`src/rtl/lsu_controller_pkg.sv`:
```
// Shared types and helpers for the load/store sequencer.
`default_nettype none

package lsu_controller_pkg;

  typedef enum logic [2:0] {
    OP     = 3'd0,
    OP_IMM = 3'd1,
    LOAD   = 3'd2,
    STORE  = 3'd3,
    BRANCH = 3'd4,
    JAL    = 3'd5,
    JALR   = 3'd6,
    LUI    = 3'd7
  } op_type_t;

  typedef enum logic [1:0] {
    IDLE  = 2'd0,
    BEAT0 = 2'd1,
    BEAT1 = 2'd2,
    FIN   = 2'd3
  } lsu_state_t;

  localparam logic [2:0] F3_LB  = 3'b000;
  localparam logic [2:0] F3_LH  = 3'b001;
  localparam logic [2:0] F3_LW  = 3'b010;
  localparam logic [2:0] F3_LBU = 3'b100;
  localparam logic [2:0] F3_LHU = 3'b101;
  localparam logic [2:0] F3_SB  = 3'b000;
  localparam logic [2:0] F3_SH  = 3'b001;
  localparam logic [2:0] F3_SW  = 3'b010;

  function automatic logic [2:0] lsu_size(input logic [2:0] funct3);
    case (funct3[1:0])
      2'b00:   lsu_size = 3'd1;
      2'b01:   lsu_size = 3'd2;
      default: lsu_size = 3'd4;
    endcase
  endfunction

  function automatic logic lsu_f3_legal(input logic is_store, input logic [2:0] funct3);
    if (is_store)
      lsu_f3_legal = (funct3 == F3_SB) || (funct3 == F3_SH) || (funct3 == F3_SW);
    else
      lsu_f3_legal = (funct3 == F3_LB) || (funct3 == F3_LH) || (funct3 == F3_LW) ||
                     (funct3 == F3_LBU) || (funct3 == F3_LHU);
  endfunction

endpackage

`default_nettype wire

```
`src/rtl/lsu_controller_load_ext.sv`:
```
// Sign/zero extension of a byte-0-aligned load word according to funct3.
`default_nettype none

module lsu_controller_load_ext
  import lsu_controller_pkg::*;
#(
  parameter int WIDTH = 32
) (
  input  logic [WIDTH-1:0] i_word,
  input  logic [2:0]       i_funct3,
  output logic [WIDTH-1:0] o_data
);

  always_comb begin
    o_data = '0;
    case (i_funct3)
      F3_LB:  o_data = {{(WIDTH-8){i_word[7]}}, i_word[7:0]};
      F3_LH:  o_data = {{(WIDTH-16){i_word[15]}}, i_word[15:0]};
      F3_LW:  o_data = i_word;
      F3_LBU: o_data = {{(WIDTH-8){1'b0}}, i_word[7:0]};
      F3_LHU: o_data = {{(WIDTH-16){1'b0}}, i_word[15:0]};
      default: o_data = '0;
    endcase
  end

endmodule

`default_nettype wire

```
`src/rtl/lsu_controller.sv`:
```
// Load/store sequencer: aligns sub-word accesses, splits misaligned ones into two word beats.
`default_nettype none

module lsu_controller
  import lsu_controller_pkg::*;
#(
  parameter int WIDTH  = 32,
  parameter int ADDR_W = 32
) (
  input  logic              clk,
  input  logic              rst,
  input  logic              start,
  input  op_type_t          op_type,
  input  logic [2:0]        funct3,
  input  logic [ADDR_W-1:0] addr,
  input  logic [WIDTH-1:0]  wdata,
  output logic              busy,
  output logic              done,
  output logic [WIDTH-1:0]  rdata,
  output logic              err,
  output logic              mem_req,
  output logic              mem_we,
  output logic [ADDR_W-1:0] mem_addr,
  output logic [3:0]        mem_be,
  output logic [WIDTH-1:0]  mem_wdata,
  input  logic              mem_ack,
  input  logic [WIDTH-1:0]  mem_rdata
);

  lsu_state_t r_state, w_next;

  logic              r_is_store;
  logic              r_err;
  logic [2:0]        r_funct3;
  logic [ADDR_W-1:0] r_addr;
  logic [WIDTH-1:0]  r_wdata;
  logic [WIDTH-1:0]  r_buf_lo;
  logic [WIDTH-1:0]  r_buf_hi;

  logic                 w_is_ls;
  logic                 w_is_store_in;
  logic                 w_legal;
  logic [1:0]           w_off;
  logic [2:0]           w_size;
  logic [3:0]           w_end;
  logic                 w_split;
  logic [3:0]           w_mask;
  logic [7:0]           w_be_wide;
  logic [2*WIDTH-1:0]   w_wd_wide;
  logic [ADDR_W-1:0]    w_word;
  logic [WIDTH-1:0]     w_aligned;
  logic [WIDTH-1:0]     w_ext;

  assign w_is_store_in = (op_type == STORE);
  assign w_is_ls       = start && ((op_type == LOAD) || (op_type == STORE));
  assign w_legal       = lsu_f3_legal(w_is_store_in, funct3);

  assign w_off   = r_addr[1:0];
  assign w_size  = lsu_size(r_funct3);
  assign w_end   = {2'b00, w_off} + {1'b0, w_size};
  assign w_split = (w_end > 4'd4);
  assign w_word  = {r_addr[ADDR_W-1:2], 2'b00};

  always_comb begin
    case (w_size)
      3'd1:    w_mask = 4'b0001;
      3'd2:    w_mask = 4'b0011;
      default: w_mask = 4'b1111;
    endcase
  end

  // Low halves feed beat 0, the spill-over high halves feed beat 1.
  assign w_be_wide = {4'b0000, w_mask} << w_off;
  assign w_wd_wide = {{WIDTH{1'b0}}, r_wdata} << {w_off, 3'b000};

  always_comb begin
    case (w_off)
      2'd0:    w_aligned = r_buf_lo;
      2'd1:    w_aligned = {r_buf_hi[7:0],  r_buf_lo[WIDTH-1:8]};
      2'd2:    w_aligned = {r_buf_hi[15:0], r_buf_lo[WIDTH-1:16]};
      default: w_aligned = {r_buf_hi[23:0], r_buf_lo[WIDTH-1:24]};
    endcase
  end

  lsu_controller_load_ext #(
    .WIDTH (WIDTH)
  ) u_load_ext (
    .i_word   (w_aligned),
    .i_funct3 (r_funct3),
    .o_data   (w_ext)
  );

  always_ff @(posedge clk) begin
    if (rst) r_state <= IDLE;
    else     r_state <= w_next;
  end

  always_comb begin
    w_next = r_state;
    case (r_state)
      IDLE:    if (w_is_ls) w_next = w_legal ? BEAT0 : FIN;
      BEAT0:   if (mem_ack) w_next = w_split ? BEAT1 : FIN;
      BEAT1:   if (mem_ack) w_next = FIN;
      FIN:     w_next = IDLE;
      default: w_next = IDLE;
    endcase
  end

  always_ff @(posedge clk) begin
    if (rst) begin
      r_is_store <= 1'b0;
      r_err      <= 1'b0;
      r_funct3   <= 3'b000;
      r_addr     <= '0;
      r_wdata    <= '0;
      r_buf_lo   <= '0;
      r_buf_hi   <= '0;
    end else begin
      if (r_state == IDLE && w_is_ls) begin
        r_is_store <= w_is_store_in;
        r_err      <= !w_legal;
        r_funct3   <= funct3;
        r_addr     <= addr;
        r_wdata    <= wdata;
        r_buf_hi   <= '0;
      end
      if (r_state == BEAT0 && mem_ack) r_buf_lo <= mem_rdata;
      if (r_state == BEAT1 && mem_ack) r_buf_hi <= mem_rdata;
    end
  end

  always_comb begin
    mem_req   = 1'b0;
    mem_we    = 1'b0;
    mem_addr  = '0;
    mem_be    = 4'b0000;
    mem_wdata = '0;
    done      = 1'b0;
    err       = 1'b0;
    rdata     = '0;
    case (r_state)
      BEAT0: begin
        mem_req   = 1'b1;
        mem_we    = r_is_store;
        mem_addr  = w_word;
        mem_be    = w_be_wide[3:0];
        mem_wdata = w_wd_wide[WIDTH-1:0];
      end
      BEAT1: begin
        mem_req   = 1'b1;
        mem_we    = r_is_store;
        mem_addr  = w_word + ADDR_W'(4);
        mem_be    = w_be_wide[7:4];
        mem_wdata = w_wd_wide[2*WIDTH-1:WIDTH];
      end
      FIN: begin
        done  = 1'b1;
        err   = r_err;
        rdata = (r_is_store || r_err) ? '0 : w_ext;
      end
      default: ;
    endcase
  end

  // Combinational so the core stalls in the very cycle it presents the op.
  assign busy = w_is_ls && !done;

endmodule

`default_nettype wire

```
`config.mk`:
```
export PLATFORM = asap7
export DESIGN_NAME = lsu_controller
export DESIGN_NICKNAME = d
export VERILOG_FILES = /design/src/rtl/lsu_controller_pkg.sv /design/src/rtl/lsu_controller_load_ext.sv /design/src/rtl/lsu_controller.sv
export SDC_FILE = /design/constraint.sdc
export NUM_CORES = 1
export LEC_CHECK = 0
export BUFFER_PORTS_ARGS = -buffer_cell BUFx2_ASAP7_75t_R
export CORE_AREA = 1.2 1.2 11.2 21.3
export CORNER = BC
export CTS_CLUSTER_DIAMETER = 40
export DETAILED_ROUTE_END_ITERATION = 8
export DIE_AREA = 0 0 12.4 22.5
export GPL_TIMING_DRIVEN = 0
export PLACE_DENSITY = 0.85
export SYNTH_ARGS = -nofsm -noshare
export SYNTH_HDL_FRONTEND = slang
export SYNTH_SLANG_ARGS = --single-unit
```
`constraint.sdc`:
```
# times in ps, capacitances in fF
create_clock -name clk -period 740 [get_ports clk]
set_input_delay 222 -clock clk [delete_from_list [all_inputs] [get_ports clk]]
set_output_delay 222 -clock clk [all_outputs]
set_load 1 [all_outputs]
```
`asap7_excerpts/config.mk`:
```
# Some lines of asap7/config.mk
# The design's config.mk overrides what is set with ?=.
export DONT_USE_CELLS          = *x1p*_ASAP7* *xp*_ASAP7*
export DONT_USE_CELLS          += SDF* ICG*
export IO_PLACER_H             ?= M4
export IO_PLACER_V             ?= M5
export MIN_ROUTING_LAYER       ?= M2
export MIN_CLK_ROUTING_LAYER   ?= M4
export MAX_ROUTING_LAYER       ?= M7
```
`asap7_excerpts/tech.lef`:
```
# Some lines of asap7/lef/asap7_tech_1x_201209.lef
LAYER M1
  TYPE ROUTING ;
  DIRECTION VERTICAL ;
  PITCH 0.036 ;
  WIDTH 0.018 ;
END M1
LAYER M2
  TYPE ROUTING ;
  DIRECTION HORIZONTAL ;
  WIDTH 0.018 ;
  PITCH 0.045 0.036 ;
END M2
LAYER M3
  TYPE ROUTING ;
  DIRECTION VERTICAL ;
  PITCH 0.036 ;
  WIDTH 0.018 ;
END M3
LAYER M4
  TYPE ROUTING ;
  DIRECTION HORIZONTAL ;
  PITCH 0.048 ;
  WIDTH 0.024 ;
END M4
LAYER M5
  TYPE ROUTING ;
  DIRECTION VERTICAL ;
  PITCH 0.048 ;
  WIDTH 0.024 ;
END M5
LAYER M6
  TYPE ROUTING ;
  DIRECTION HORIZONTAL ;
  PITCH 0.064 ;
  WIDTH 0.032 ;
END M6
LAYER M7
  TYPE ROUTING ;
  DIRECTION VERTICAL ;
  PITCH 0.064 ;
  WIDTH 0.032 ;
  TYPE ROUTING ;
  DIRECTION VERTICAL ;
END M7
# Some lines of asap7/lef/asap7sc7p5t_28_R_1x_220121a.lef
SITE asap7sc7p5t
  CLASS CORE ;
  SIZE 0.054 BY 0.270 ;
END asap7sc7p5t
```
`asap7_excerpts/setRC.tcl`:
```
# Some lines of asap7/setRC.tcl
# Resistance in kohm and capacitance in fF, per um of wire. Final timing uses extracted values instead.
set_layer_rc -layer M2 -resistance 4.62311E-02 -capacitance 1.84542E-01
set_layer_rc -layer M3 -resistance 3.63251E-02 -capacitance 1.53955E-01
set_layer_rc -layer M4 -resistance 2.03083E-02 -capacitance 1.89434E-01
set_layer_rc -layer M5 -resistance 1.93005E-02 -capacitance 1.71593E-01
set_layer_rc -layer M6 -resistance 1.18619E-02 -capacitance 1.76146E-01
set_layer_rc -layer M7 -resistance 1.25311E-02 -capacitance 1.47030E-01
set_wire_rc -signal -resistance 3.23151E-02 -capacitance 1.73323E-01
set_wire_rc -clock -resistance 5.13971E-02 -capacitance 1.44549E-01
```
`asap7_excerpts/cells.lib`:
```
/* Parts of the Liberty data used for synthesis and timing (excerpt, values as in the source). It
   holds, for a selection of cell families, the type with the most total area after synthesis (run
   1). Some cells of the worst setup path after synthesis (run 1) are included. Some of that path's
   arcs have their delay table, in full. Further tables are examples, with their first few index
   points only. All files have the units and conditions of the first. Other cells, attributes and
   tables are omitted. */
/* asap7/lib/NLDM/asap7sc7p5t_OA_RVT_FF_nldm_211120.lib.gz */
library (asap7sc7p5t_OA_RVT_FF_nldm_211120) {
  delay_model : table_lookup;
  capacitive_load_unit (1,ff);
  leakage_power_unit : "1pW";
  time_unit : "1ps";
  voltage_unit : "1V";
  input_threshold_pct_fall : 50;
  input_threshold_pct_rise : 50;
  nom_temperature : 0;
  nom_voltage : 0.77;
  output_threshold_pct_fall : 50;
  output_threshold_pct_rise : 50;
  slew_lower_threshold_pct_fall : 10;
  slew_lower_threshold_pct_rise : 10;
  slew_upper_threshold_pct_fall : 90;
  slew_upper_threshold_pct_rise : 90;
  operating_conditions (PVT_0P77V_0C) {
    process : 1;
    temperature : 0;
    voltage : 0.77;
  }
  power_lut_template (power_template_7x7_x1) {
    variable_1 : input_transition_time;
    variable_2 : total_output_net_capacitance;
  }
  cell (OA211x2_ASAP7_75t_R) {
    area : 0.11664;
    leakage_power () {
      value : 109.87;
    }
    pin (Y) {
      direction : output;
      function : "(A1 * B * C) + (A2 * B * C)";
      max_capacitance : 92.16;
      internal_power () {
        related_pin : "C";
        when : "(!A1 * A2 * B)";
        rise_power (power_template_7x7_x1) {
          index_1 ("5, 10, 20");
          index_2 ("1.44, 2.88, 5.76");
          values ( \
            "0.241871, 0.248194, 0.257926", \
            "0.239628, 0.245737, 0.255553", \
            "0.236844, 0.242005, 0.245015" \
          );
        }
      }
    }
    pin (A1) {
      direction : input;
      capacitance : 0.541166;
    }
    pin (A2) {
      direction : input;
      capacitance : 0.570419;
    }
    pin (B) {
      direction : input;
      capacitance : 0.437017;
    }
    pin (C) {
      direction : input;
      capacitance : 0.447261;
    }
  }
}
/* asap7/lib/NLDM/asap7sc7p5t_SIMPLE_RVT_FF_nldm_211120.lib.gz */
library (asap7sc7p5t_SIMPLE_RVT_FF_nldm_250407) {
  lu_table_template (delay_template_7x7) {
    variable_1 : input_net_transition;
    variable_2 : total_output_net_capacitance;
  }
  cell (NAND2x1_ASAP7_75t_R) {
    area : 0.08748;
    cell_leakage_power : 73.0228;
    leakage_power () {
      value : 73.0228;
    }
    pin (Y) {
      direction : output;
      function : "(!A) + (!B)";
      max_capacitance : 46.08;
    }
    pin (A) {
      direction : input;
      capacitance : 1.07898;
    }
    pin (B) {
      direction : input;
      capacitance : 1.08055;
    }
  }
  cell (NAND3x1_ASAP7_75t_R) {
    area : 0.16038;
    pin (Y) {
      direction : output;
      function : "(!A) + (!B) + (!C)";
      max_capacitance : 46.08;
      timing () {
        related_pin : "B";
        timing_sense : negative_unate;
        timing_type : combinational;
        cell_rise (delay_template_7x7) {
          index_1 ("5, 10, 20, 40, 80, 160, 320");
          index_2 ("0.72, 1.44, 2.88, 5.76, 11.52, 23.04, 46.08");
          values ( \
            "9.29711, 11.3301, 15.2673, 22.9821, 38.251, 68.6799, 129.47", \
            "10.8462, 12.8956, 16.8746, 24.6439, 39.953, 70.4034, 131.218", \
            "13.9325, 16.2046, 20.2144, 28.0145, 43.3992, 73.892, 134.72", \
            "18.5257, 21.4435, 26.4983, 34.9429, 50.3349, 80.8865, 141.761", \
            "25.4199, 29.159, 35.8244, 46.7316, 64.3232, 94.9931, 155.924", \
            "36.1234, 40.9878, 49.5205, 63.8325, 86.8604, 122.878, 184.334", \
            "53.5015, 59.7318, 70.8707, 89.6296, 119.432, 167.035, 240.148" \
          );
        }
      }
    }
    pin (A) {
      direction : input;
      capacitance : 1.42068;
    }
    pin (B) {
      direction : input;
      capacitance : 1.38196;
    }
    pin (C) {
      direction : input;
      capacitance : 1.33341;
    }
  }
  cell (NOR2x1_ASAP7_75t_R) {
    area : 0.08748;
    pin (Y) {
      direction : output;
      function : "(!A * !B)";
      max_capacitance : 46.08;
      timing () {
        related_pin : "B";
        timing_sense : negative_unate;
        timing_type : combinational;
        cell_fall (delay_template_7x7) {
          index_1 ("5, 10, 20, 40, 80, 160, 320");
          index_2 ("0.72, 1.44, 2.88, 5.76, 11.52, 23.04, 46.08");
          values ( \
            "5.76459, 7.58798, 11.061, 17.8188, 31.1867, 57.8425, 111.108", \
            "7.09374, 9.07232, 12.5792, 19.3799, 32.7821, 59.4597, 112.744", \
            "8.81029, 11.4265, 15.6103, 22.5113, 35.9617, 62.696, 115.993", \
            "11.1162, 14.5169, 20.0074, 28.5541, 42.3803, 69.1332, 122.453", \
            "14.1667, 18.6409, 25.8586, 37.1815, 54.4579, 82.1005, 135.469", \
            "18.2503, 24.149, 33.5791, 48.4299, 71.3225, 106.142, 161.47", \
            "23.5388, 31.4111, 43.8414, 63.4648, 93.5587, 139.744, 209.659" \
          );
        }
      }
    }
    pin (A) {
      direction : input;
      capacitance : 1.08944;
    }
    pin (B) {
      direction : input;
      capacitance : 1.10419;
    }
  }
}
/* asap7/lib/NLDM/asap7sc7p5t_SEQ_RVT_FF_nldm_220123.lib */
library (asap7sc7p5t_SEQ_RVT_FF_nldm_220123) {
  power_lut_template (passive_power_template_7x1) {
    variable_1 : input_transition_time;
  }
  cell (DFFHQNx1_ASAP7_75t_R) {
    area : 0.2916;
    leakage_power () {
      value : 150.698;
    }
    pin (QN) {
      direction : output;
      function : "IQN";
      max_capacitance : 46.08;
    }
    pin (CLK) {
      direction : input;
      capacitance : 0.52201;
      internal_power () {
        when : "(!D * !QN)";
        fall_power (passive_power_template_7x1) {
          index_1 ("5, 10, 20");
          values ( \
            "0.729938, 0.724046, 0.718802" \
          );
        }
      }
    }
    pin (D) {
      direction : input;
      capacitance : 0.62135;
    }
    ff (IQN,IQNN) {
      clocked_on : "CLK";
      next_state : "!D";
    }
  }
}
```
### Word-level counts from Yosys, hierarchy flattened

Index checks and enable logic that the tools add are counted.

* order comparisons: 1
* eq/ne operators: 21
* add/subtract/negate cells: 2
* shift operators: 2
* multiplexer cells: 22
* reductions and logical operators: 21

Operators by type and width (number)
* $pmux W32 S5: 1
* $pmux W32 S2: 2
* $pmux W32 S3: 1
* $mux W32: 2
* $shl A32 B5 Y64: 1
* $mux W24: 2
* $add A32 B3 Y32 const B: 1
* $pmux W4 S2: 2
* $eq A3 B2 Y1 const B: 5
* $eq A3 B3 Y1 const B: 4
* $eq A3 B1 Y1 const B: 3
* $mux W2: 4
* $pmux W2 S4: 1
* $shl A4 B2 Y8: 1
* $eq A2 B1 Y1 const B: 3
* $eq A2 B2 Y1 const B: 3
* $logic_not A2 Y1: 3
* $logic_not A3 Y1: 2
* $logic_or A1 B1 Y1: 6
* $mux W1: 6
* $ne A2 B2 Y1 const B: 3
* $pmux W3 S2: 1
* $logic_and A1 B1 Y1: 5
* $add A2 B3 Y4: 1
* other kinds (5): 6

* output and inout bits: 105
* register bits after elaboration: 127
* input port bits: 106
* word-level logic and storage cells: 77

### Longest topological paths before layout

Gate-level depths: netlist (run 1).

* word-level depth: 9
* depth in mapped cells: 8
* gate-level depth less buffers: 5

### Modules after synthesis

Synthesis (run 1) repeated with hierarchy kept, for this count alone.

* cells, all modules: 1021
* area, all modules: 121.758 µm²

Modules (own cells, without submodules)
* lsu_controller: area each 112.937 µm², seq. area each 37.033 µm², cells each 925, times used 1
* lsu_controller_load_ext: area each 8.821 µm², seq. area each 0.000 µm², cells each 96, times used 1

### Worst setup path before layout (run 1)

OpenSTA, ideal clock, no wires.

* kind: input port to output port
* start: input op_type[2]
* end: output busy
* required time: 518.0 ps
* setup slack: 264.5 ps
* data arrival time: 253.5 ps
* buffers on the path: 0
* stages: 3
* cells stage by stage: INVx1 NAND3x1 NOR2x1

* cells in the longest elaborated chain, start to end: 4
* elaborated cells on any way between the ends: 5
* classes of those cells: eq/ne: 2; reduce/logical: 3

Ends and longest elaborated chain
* start, declared: line lsu_controller.sv:13 `input op_type_t op_type,`
* $eq A3 B2 Y1: line lsu_controller.sv:55 `assign w_is_ls = start && ((op_type == LOAD) || (op_type == STORE));`
* $logic_or A1 B1 Y1 (*): line lsu_controller.sv:55
* $logic_and A1 B1 Y1 (*): line lsu_controller.sv:55
* $logic_and A1 B1 Y1 (*): line lsu_controller.sv:166 `assign busy = w_is_ls && !done;`
* end, declared: line lsu_controller.sv:17 `output logic busy,`

Mark *: on every way between the ends. The rest lies on a longest branch, timed or not.

### Worst setup path after layout (run 1)

* start: register r_addr[10]
* end: output mem_addr[29]

* cells in the longest elaborated chain, start to end: 2

Ends and longest elaborated chain
* start, declared: line lsu_controller.sv:35 `logic [ADDR_W-1:0] r_addr;`
* start signal, assigned: line lsu_controller.sv:123 `r_addr <= addr;`
* $add A32 B3 Y32: line lsu_controller.sv:152 `mem_addr = w_word + ADDR_W'(4);`
* $pmux W32 S2: line lsu_controller.sv:141 `case (r_state)`
* end, declared: line lsu_controller.sv:23 `output logic [ADDR_W-1:0] mem_addr,`

No other way between the ends.

### Use of the excerpt's cells after synthesis (run 1)

Cells by type
* DFFHQNx1: number 127, total area 37.033 µm²
* OA211x2: number 156, total area 18.196 µm²
* NAND2x1: number 162, total area 14.172 µm²
* NOR2x1: number 12, total area 1.050 µm²
* NAND3x1: number 1, total area 0.160 µm²
* other types (27): number 504, total area 46.321 µm²
* total: number 962, total area 116.932 µm²

### Worst setup path after synthesis (run 1), arc by arc

OpenSTA, ideal clock, no wires.

* kind: input port to output port
* input arrival: 222.0 ps

Arc by arc
* INVx1: arc A to Y, edges rise to fall, input slew 0.0 ps, fanout 3, load capacitance 2.45 fF, cell delay 7.1 ps
* NAND3x1: arc B to Y, edges fall to rise, input slew 12.7 ps, fanout 2, load capacitance 1.74 fF, cell delay 14.6 ps
* NOR2x1: arc B to Y, edges rise to fall, input slew 20.0 ps, fanout 1, load capacitance 1.00 fF, cell delay 9.8 ps

* data arrival time: 253.5 ps
* required time: 518.0 ps
* setup slack: 264.5 ps

==> out/metrics.csv, run 1 <==
stage,metric,value,unit
layout,"most common cell after layout, fill and taps aside",BUFx2,
global_route,first-pass GRT wire length,5.18,mm
logic_synthesis,sequential area share after synthesis,0.317,
power_and_ir_drop,Total Power,0.777,mW
clock_tree,Clock Path Buffers,2,
clock_tree,CTS sink cnt,127,
sta,clk_skew,5.07,ps
clock_tree,TritonCTS clock tree,built,
global_route,vias in the first global route,9729,
logic_synthesis,count of different cell masters after synthesis,32,
job,max-cap viol count,0,
drt,Routed WL,3.55,mm
power_and_ir_drop,PwrDens,5460,mW/mm²
worst_setup_path,Worst Path Buf+Inv,2,
sta,setup violators final,0,
die,Die ar.,279,µm²
sta,max_slew headroom,0.793,
die,IO Pins,211,
worst_setup_path,cell family with most CP delay,simple AND/OR/NAND/NOR gates,
worst_setup_path,crit path launch type,flop,
worst_setup_path,data required time of the worst path,518,ps
drt,residual DRC count,0,
worst_setup_path,worst flop-to-flop path startpoint,r_state[0],
logic_synthesis,Yosys reg bits,127,
worst_setup_path,CP peak stage delay,51,ps
sta,fin crit share,0.703,
layout,antenna fix cells,0,
layout,Layout area overhead,21.9,%
logic_synthesis,Cells after Synth,962,
run_status,outcome,"complete, no violations",
sta,Final min period,520,ps
drt,M4 WL,401,µm
sta,Least-Margin Pin Slew,66.3,ps
clock_tree,CTS resizes,0,
worst_setup_path,Max Fanout on Critical Path,9,
drt,WL/cell,2.64,µm
die,Rows,73,
sta,final critical-path setup slack,220,ps
drt,M3 Wirelength,1.90,mm
worst_setup_path,Worst Setup End Kind,output port,
logic_synthesis,Ys Warns,1,
worst_setup_path,WS Path Type,flop to output port,
placement,DP Worst Slack,235,ps
placement,Inst Count DP,1316,
clock_tree,CTS Hold Buffers Added,0,
die,Initial Util,0.597,
global_route,total congestion overflow,0,
drt,WL M2,931,µm
clock_tree,CTS Root Cell,BUFx4,
placement,Final GP Congestion,0.649,
worst_setup_path,Setup crit start,r_addr[10],
worst_hold_path,HP Start,r_buf_hi[10],
global_route,largest net degree at the start of global routing,17,
layout,layout cell share with drive strength beyond 1,0.549,
drt,vias after detailed routing,10600,
clock_tree,Worst-Skew Late Latency,64,ps
layout,Filler cells,1087,
sta,Max Clk Rate,1920,MHz
drt,DRT iter0 DRCs,262,
clock_tree,clk slew on worst S/H paths,11,ps
drt,drt pass-1 iters,4,
clock_tree,Setup Buffers After CTS,0,
layout,most frequent cells in the layout,"BUFx2 (293), NAND2x1 (162), OA211x2 (156)",
logic_synthesis,cell area after synthesis,117,µm²
power_and_ir_drop,VDD IR max,2380,µV
worst_setup_path,crit-path cells,"OR4x1, OR3x1, BUFx3, OR4x2, OR3x1, AOI221x1, BUFx2",
die,Die W,12.4,µm
die,core area,196,µm²
sta,"Hold Vio Cnt, Final",0,
power_and_ir_drop,Leak,101,nW
clock_tree,CTS Buf Count,17,
sta,setup_tns,0,ps
worst_setup_path,Critical Path AT,298,ps
sta,RSZ-0062 raised after global routing,false,
placement,IO buf count,207,
worst_setup_path,CP max-delay cell,DFFHQNx1,
layout,Layout Nets,1295,
layout,post-route insts no fill,1347,
worst_hold_path,HP Class,flop to flop,
drt,Routed Antenna Nets,0,
drt,vias per inst,7.83,
sta,max-slew violation count,0,
worst_setup_path,Most common cell on crit path,OR3x1,
placement,Post-DP HPWL,2.87,mm
die,Die H,22.5,µm
clock_tree,H-tree depth,4,
logic_synthesis,syn_area_per_cell,0.122,µm²
global_route,gr usage total,0.152,
## metrics by stage
step | util | instance area [µm²] | hold WS, ps
CTS | 0.728 | 142 | 45.1
detailed placement | 0.696 | 136 | 44.4
finish | 0.728 | 142 | 45.1
global placement | 0.696 | 136 | 44.5
global route | 0.728 | 142 | 46.6
floorplan | - | 117 | 43.5
## per-layer routing
layer	part of all wire	GRT usage	vias up
M1	-	-	3907
M4	0.11	0.0516	212
M3	0.53	0.339	916
M6	0	0	2
M2	0.26	0.256	5510
M7	0.0037	0.00478	-
M5	0.087	0.0889	4
## flip-flops by register name (all words and copies together) (netlist names)
| signal | cells |
|---|---|
| r_buf_hi | 24 |
| r_addr | 32 |
| r_is_store | 1 |
| r_funct3 | 3 |
| r_err | 1 |
| r_buf_lo | 32 |
| r_wdata | 32 |
| r_state | 2 |
## final cells by class
| type | instances | area, µm² | area share |
|---|---|---|---|
| repair buffers | 207 | 15.1 | 0.106 |
| inverters | 61 | 2.67 | 0.0187 |
| multi-input cells | 683 | 70.4 | 0.494 |
| flip-flops and latches | 127 | 37.0 | 0.260 |
| clock inverters | 3 | 0.292 | 0.00205 |
| well taps | 146 | 4.26 | 0.0299 |
| clock buffers | 28 | 5.88 | 0.0412 |
| plain buffers | 90 | 6.77 | 0.0475 |
| tie cells | 2 | 0.0875 | 0.000614 |
## worst min-delay path: stages (launching register included)
cell      delay [ps]
DFFHQNx1          36
OR3x1             13
AOI21x1            6
## Yosys cell counts (all sizes together)
| library cell | n | area, µm² |
|---|---|---|
| OA211 | 156 | 18.2 |
| AOI21 | 27 | 3.15 |
| NAND3 | 1 | 0.160 |
| NOR2 | 12 | 1.05 |
| AND2 | 34 | 2.97 |
| TIELO | 1 | 0.0437 |
| DFFHQN | 127 | 37.0 |
| NAND2 | 162 | 14.2 |
| AO21 | 36 | 3.15 |
| NOR3 | 1 | 0.160 |
| AO32 | 13 | 1.52 |
| OR2 | 34 | 2.97 |
| OR4 | 16 | 1.69 |
| AND3 | 28 | 2.46 |
| XNOR2 | 1 | 0.160 |
| BUF | 90 | 6.77 |
| AO222 | 22 | 3.85 |
| OA21 | 68 | 6.94 |
| AOI221 | 2 | 0.408 |
| OR5 | 4 | 0.467 |
| AO22 | 1 | 0.131 |
| AND5 | 1 | 0.117 |
| OAI21 | 10 | 1.17 |
| OAI22 | 1 | 0.146 |
| OR3 | 44 | 3.94 |
| XOR2 | 9 | 1.44 |
| INV | 61 | 2.67 |
## power breakdown
part | internal (mW) | total [mW] | switching, mW | leakage, nW
combinational | 0.0705 | 0.145 | 0.0743 | 73.9
sequential | 0.280 | 0.294 | 0.0143 | 20.8
clock | 0.225 | 0.338 | 0.113 | 5.84
## cells by family after synthesis
kind of cell | share of synthesized area
simple gates | 0.258
compound gates | 0.331
buf+inv | 0.0807
flops | 0.317
xor+xnor | 0.0137
other cells | 0.000374
## final timing paths
check                 endpoint  slack (ps)  cells past startpoint
setup / recovery  mem_addr[29]         220                      7
hold / removal    r_buf_hi[10]          45                      2
setup reg to reg   r_buf_lo[4]         503                      7
hold reg to reg   r_buf_hi[10]          45                      2
Note: power is estimated with default switching activity, not from simulation.
==> run 2: changes to the inputs <==
- CORE_AREA: 1.2 1.2 11.2 21.3 -> 1.2 1.2 11.6 22
- DIE_AREA: 0 0 12.4 22.5 -> 0 0 12.8 23.2
- PLACE_DENSITY: 0.85 -> 0.8
- clock period: 740 -> 506 ps (I/O delays scaled with it)
==> run 2 against run 1 <==
Routed wire length is 2.8% higher. Final cell count is 0.52% higher. Critical endpoint unchanged. Combinational power is 46% higher. Power is 43% higher. First-iteration DRC count is 11% lower. Via count is 1.1% lower. Clock skew is 0.50 ps higher. Die area is 6.4% higher. Global-route usage is 0.67 points lower. Critical path type unchanged. Core utilization is 5.3 points lower.
==> out/metrics.csv, run 2 (synthesis results as in run 1) <==
stage,metric,value,unit,change
die,Die ar.,297,µm²,+6.4%
worst_setup_path,Worst Setup End Kind,output port,,
worst_setup_path,Max Fanout on Critical Path,9,,unchanged
power_and_ir_drop,PwrDens,7790,mW/mm²,+43%
layout,antenna fix cells,0,,unchanged
sta,setup violators final,0,,unchanged
die,Initial Util,0.552,,-0.0446
die,Die W,12.8,µm,+3.2%
clock_tree,Setup Buffers After CTS,0,,unchanged
drt,Routed Antenna Nets,0,,unchanged
run_status,outcome,"complete, no violations",,
worst_setup_path,data required time of the worst path,354,ps,-164 ps
layout,Regs by FF count,"r_addr (32), r_buf_lo (32), r_wdata (32)",,
die,IO Pins,211,,unchanged
sta,"Hold Vio Cnt, Final",0,,unchanged
layout,"most common cell after layout, fill and taps aside",BUFx2,,
clock_tree,CTS resizes,0,,unchanged
worst_hold_path,HP Class,flop to flop,,
global_route,largest net degree at the start of global routing,17,,unchanged
global_route,total congestion overflow,0,,unchanged
placement,Post-DP HPWL,2.92,mm,+1.9%
die,Rows,76,,+4.1%
global_route,M4 GRT Util,0.0466,,-0.00505
global_route,M2 GRT Util,0.241,,-0.0150
sta,clk_skew,5.57,ps,+0.504 ps
layout,Layout Nets,1295,,unchanged
job,max-cap viol count,0,,unchanged
placement,IO buf count,207,,unchanged
global_route,vias in the first global route,9829,,+1.0%
worst_setup_path,Critical Path AT,300,ps,about the same
layout,final core occ,0.674,,-0.0531
drt,vias after detailed routing,10400,,-1.1%
clock_tree,Clock Path Buffers,2,,unchanged
sta,max-slew violation count,0,,unchanged
sta,fin crit share,0.892,,
global_route,GR Layer Usage M3,0.324,,-0.0147
worst_setup_path,WS Path Type,flop to output port,,
sta,max_slew headroom,0.795,,+0.00271
clock_tree,CTS sink cnt,127,,unchanged
drt,WL/cell,2.69,µm,+2.2%
global_route,first-pass GRT wire length,5.29,mm,+2.0%
clock_tree,clk slew on worst S/H paths,12,ps,about the same
drt,vias per inst,7.71,,-1.6%
worst_setup_path,crit path launch type,flop,,
power_and_ir_drop,VDD IR max,4100,µV,+72%
clock_tree,H-tree depth,4,,unchanged
power_and_ir_drop,Total Power,1.11,mW,+43%
die,core area,212,µm²,+8.1%
clock_tree,CTS Buf Count,17,,unchanged
clock_tree,Worst-Skew Late Latency,65,ps,about the same
sta,setup_tns,0,ps,unchanged
drt,drt pass-1 iters,4,,unchanged
power_and_ir_drop,Leak,100,nW,-0.37%
global_route,gr usage total,0.146,,-0.00675
layout,most frequent cells in the layout,"BUFx2 (292), NAND2x1 (162), OA211x2 (156)",,
placement,Final GP Congestion,0.634,,-2.3%
drt,Routed WL,3.65,mm,+2.8%
die,Die H,23.2,µm,+3.1%
drt,residual DRC count,0,,unchanged
sta,Final min period,451,ps,
layout,layout cell share with drive strength beyond 1,0.549,,about the same
clock_tree,CTS Root Cell,BUFx4,,
layout,Layout area overhead,22.1,%,
clock_tree,TritonCTS clock tree,built,,
sta,RSZ-0062 raised after global routing,false,,
sta,Max Clk Rate,2220,MHz,
global_route,Top Usage Layer GRT,M3,,
drt,DRT iter0 DRCs,233,,-11%
clock_tree,CTS Hold Buffers Added,0,,unchanged
sta,Least-Margin Pin Slew,65.5,ps,-0.868 ps
layout,Filler cells,1211,,+11%
[run 2: cell count changes in the layout (fill, tap and decap cells not counted), sizes merged]
| cell | change |
|---|---|
| BUF | -7 |
| INV | +6 |
| CKINVDC | +2 |
[run 2: cell type report]
cell class                 count  area (µm²)  share of cell area
tap                          152        4.43              0.0310
clock inverter                11        1.50              0.0105
timing repair buffer         207        15.1               0.106
clock buffer                  21        4.75              0.0333
multi-input combinational    683        70.4               0.493
inverter                      61        2.67              0.0187
sequential                   127        37.0               0.259
tie                            2      0.0875            0.000613
buffer                        90        6.77              0.0474
[run 2: through the flow]
stage / std cells / hold WS, ps / area (µm²) / setup WS, ps
floorplan: 963 / 43.5 / 117 / 150
global placement: 1322 / 44.5 / 136 / 126
detailed placement: 1322 / 44.5 / 136 / 126
CTS: 1354 / 45.2 / 143 / 56.8
global route: 1354 / 46.6 / 143 / 48.4
finish: 1354 / 45.1 / 143 / 54.6
[run 2: path summary, 6_finish.rpt]
kind,from,to,slack (ps),depth (start not counted)
worst max-delay path,r_addr[10],mem_addr[29],55,7
worst min-delay path,r_buf_hi[11],r_buf_hi[11],45,2
worst max register to register,r_state[0],r_addr[21],267,8
worst min register to register,r_buf_hi[11],r_buf_hi[11],45,2
[run 2: worst max-delay path, cell delays in order, from the launching register on]
cell and delay (ps):
DFFHQNx1 52, OR4x1 41, OR3x1 23, BUFx3 19
OR4x2 39, OR3x1 26, AOI221x1 14, BUFx2 18
[run 2: per-layer routing]
| metal | routed length [µm] | part of all wire |
|---|---|---|
| M7 | 0 | 0 |
| M6 | 0 | 0 |
| M5 | 350 | 0.096 |
| M4 | 405 | 0.11 |
| M3 | 1930 | 0.53 |
| M2 | 967 | 0.27 |
[run 2: where the power goes]
group	internal [mW]	leakage [nW]	switching, mW
clock	0.284	5.47	0.186
sequential	0.409	20.8	0.0209
combinational	0.103	73.9	0.109
==> run 3: changes to the inputs <==
- CORE_AREA: 1.2 1.2 11.6 22 -> 1.2 1.2 11.8 22.4
- DIE_AREA: 0 0 12.8 23.2 -> 0 0 13 23.6
- PLACE_DENSITY: 0.8 -> 0.79
- SYNTH_HIERARCHICAL: unset -> 1
- SYNTH_MINIMUM_KEEP_SIZE: unset -> 0
==> run 3 against run 2 <==
Setup slack got worse by 42 ps. Routed wire length rose by 0.44%. Combinational power rose by 19%. Global-route usage fell by 0.32 points. Final area rose by 3.1%. Clock power fell by 4%. Via count rose by 3.4%.
==> out/metrics.csv, run 3 <==
stage,metric,value,unit,change
layout,most frequent cells in the layout,"BUFx2 (293), NAND2x1 (154), OA211x2 (134)",,
layout,storage element area,37.0,µm²,unchanged
placement,Inst Count DP,1383,,+4.6%
worst_setup_path,Critical Path AT,342,ps,+42 ps
worst_setup_path,data required time of the worst path,354,ps,about the same
sta,RSZ-0062 raised after global routing,false,,
logic_synthesis,"top cells by count, synth","NAND2x1 (154), OA211x2 (134), DFFHQNx1 (127)",,
logic_synthesis,Synth area leader,DFFHQNx1,,
worst_setup_path,Worst Reg-to-Reg Cells,7,,-1
placement,Final GP Congestion,0.620,,-2.3%
sta,Final min period,493,ps,+42.0 ps
die,IO Pins,211,,unchanged
logic_synthesis,sequential area share after synthesis,0.304,,-0.0126
global_route,first-pass GRT wire length,5.42,mm,+2.6%
layout,Layout area overhead,20.9,%,
worst_setup_path,R2R Setup Slk,275,ps,+7 ps
logic_synthesis,Ys Warns,33,,+32
drt,Routed Antenna Nets,0,,unchanged
layout,multi-input logic area,74.6,µm²,+5.9%
die,Initial Util,0.556,,+0.00368
clock_tree,Worst-Skew Late Latency,63,ps,-2 ps
logic_synthesis,Yosys reg bits,127,,unchanged
logic_synthesis,ys flop type,DFFHQNx1,,
sta,max_slew headroom,0.725,,-0.0699
clock_tree,H-tree depth,4,,unchanged
worst_setup_path,crit path launch type,flop,,
layout,post-route insts no fill,1415,,+4.5%
logic_synthesis,count of different cell masters after synthesis,35,,+9.4%
global_route,largest net degree at the start of global routing,17,,unchanged
worst_setup_path,Worst Setup End Kind,output port,,
logic_synthesis,Area contributors post-synth,"DFFHQNx1 (30%), OA211x2 (13%), NAND2x1 (11%), AND2x2 (7.1%), AO21x1 (6.7%)",,
worst_setup_path,Max Fanout on Critical Path,10,,+1
die,Rows,77,,+1.3%
die,core area,219,µm²,+3.4%
logic_synthesis,cell area after synthesis,122,µm²,+4.1%
logic_synthesis,syn_area_per_cell,0.119,µm²,-1.9%
placement,Post-DP HPWL,2.99,mm,+2.4%
clock_tree,CTS Buf Count,17,,unchanged
die,Die H,23.6,µm,+1.7%
clock_tree,TritonCTS clock tree,built,,
global_route,total congestion overflow,0,,unchanged
layout,antenna fix cells,0,,unchanged
worst_setup_path,R2R Path End,r_wdata[12],,
clock_tree,Setup Buffers After CTS,0,,unchanged
drt,residual DRC count,0,,unchanged
sta,fin crit share,0.975,,+0.0829
sta,"Hold Vio Cnt, Final",0,,unchanged
drt,WL/cell,2.59,µm,-3.9%
drt,drt pass-1 iters,4,,unchanged
logic_synthesis,Yosys top cell area share,0.304,,-0.0126
power_and_ir_drop,PwrDens,7710,mW/mm²,-1.1%
drt,vias per inst,7.63,,-1.1%
die,Die W,13,µm,+1.6%
global_route,vias in the first global route,10200,,+3.6%
sta,setup_tns,0,ps,unchanged
drt,Routed WL,3.66,mm,+0.44%
clock_tree,Clock Path Buffers,2,,unchanged
worst_setup_path,Setup crit start,r_addr[0],,
job,max-cap viol count,0,,unchanged
sta,clk_skew,3.54,ps,-2.03 ps
power_and_ir_drop,Leak,103,nW,+2.5%
logic_synthesis,Cells after Synth,1021,,+6.1%
sta,max-slew violation count,0,,unchanged
layout,layout cell share with drive strength beyond 1,0.511,,-0.0376
worst_setup_path,end of the critical path,rdata[15],,
worst_hold_path,HP Class,flop to flop,,
placement,DP Worst Slack,83.2,ps,-42.3 ps
sta,Max Clk Rate,2030,MHz,-8.5%
worst_setup_path,worst flop-to-flop path startpoint,r_state[1],,
logic_synthesis,Post-synth ARST share,0,,unchanged
layout,Regs by FF count,"r_addr (32), r_buf_lo (32), r_wdata (32)",,
worst_setup_path,WS Path Type,flop to output port,,
placement,IO buf count,207,,unchanged
clock_tree,CTS sink cnt,127,,unchanged
clock_tree,CTS Root Cell,BUFx4,,
sta,setup violators final,0,,unchanged
clock_tree,CTS resizes,0,,unchanged
drt,vias after detailed routing,10800,,+3.4%
clock_tree,CTS Hold Buffers Added,0,,unchanged
sta,Least-Margin Pin Slew,87.8,ps,+22.4 ps
drt,DRT iter0 DRCs,234,,+0.43%
power_and_ir_drop,VDD IR max,2860,µV,-30%
clock_tree,clk slew on worst S/H paths,13,ps,about the same
sta,final critical-path setup slack,12.6,ps,-42.0 ps
layout,Layout Nets,1354,,+4.6%
layout,Filler cells,1275,,+5.3%
global_route,gr usage total,0.143,,-0.00317
power_and_ir_drop,Total Power,1.13,mW,+2.0%
sta,Hold Worst Slack,45.4,ps,+0.312 ps
logic_synthesis,"count leader, synth",NAND2x1,,
die,Die ar.,307,µm²,+3.3%
run_status,outcome,"complete, no violations",,
layout,"most common cell after layout, fill and taps aside",BUFx2,,
[run 3: cell count changes after synthesis, moves of 8 or more]
cell     delta
AND2x2     +65
AND3x1     -12
AO21x1     +57
AO21x2     +10
AO222x2    -22
AO22x1      +9
AO32x1     +11
AOI21x1    +20
NAND2x1     -8
OA211x2    -22
OA21x2     -50
OA222x2    +16
OR2x2      -18
[run 3: critical path, cell delays in order, from the launching register on]
cell and delay, ps:
DFFHQNx1 38, BUFx2 26, BUFx2 28, BUFx2 26, OA211x2 31, AO21x1 29
BUFx2 30, AO21x1 18, AO32x1 21, AND2x2 15, BUFx2 13
[run 3: cells by family after synthesis]
family / after synthesis / synth area share
AO/OA/AOI/OAI: 363 / 0.332
XOR/XNOR: 10 / 0.0132
buffers and inverters: 155 / 0.0831
flip-flops: 127 / 0.304
other: 1 / 0.000359
AND/OR/NAND/NOR: 365 / 0.268
[run 3: area by class of cell]
class | count | share of cell area
Multi-Input combinational cell | 738 | 0.507
Buffer | 98 | 0.0515
Clock buffer | 21 | 0.0304
Clock inverter | 11 | 0.00901
Timing Repair Buffer | 207 | 0.103
Inverter | 57 | 0.0172
Tie cell | 2 | 0.000594
Tap cell | 154 | 0.0305
Sequential cell | 127 | 0.252
[run 3: how the worst min path moves through the flow]
stage,startpoint,end,cells past startpoint
6_report,r_buf_hi[6],r_buf_hi[6],2
5_1_grt,r_buf_hi[6],r_buf_hi[6],2
4_1_cts,r_buf_hi[6],r_buf_hi[6],2
3_5_place_dp,r_buf_hi[6],r_buf_hi[6],2
3_3_place_gp,r_buf_hi[6],r_buf_hi[6],2
2_1_floorplan,r_buf_hi[0],r_buf_hi[0],2
[run 3: layer usage]
layer | routed length [µm] | GRT usage
M6 | 0 | 0
M4 | 410 | 0.0537
M7 | 0 | 0
M5 | 328 | 0.0842
M3 | 1950 | 0.320
M2 | 974 | 0.232
[run 3: stage by stage]
step                 util  area, µm²
detailed placement  0.646        141
floorplan               -        122
finish              0.672        147
global route        0.672        147
CTS                 0.672        147
global placement    0.646        141
[run 3: where the power goes]
part           leakage [nW]  internal [mW]  total, mW  switching [mW]
clock network          5.19          0.266      0.452           0.186
logic                  76.7          0.126      0.252           0.126
registers              20.8          0.410      0.431          0.0210
total                   103          0.801       1.13           0.333
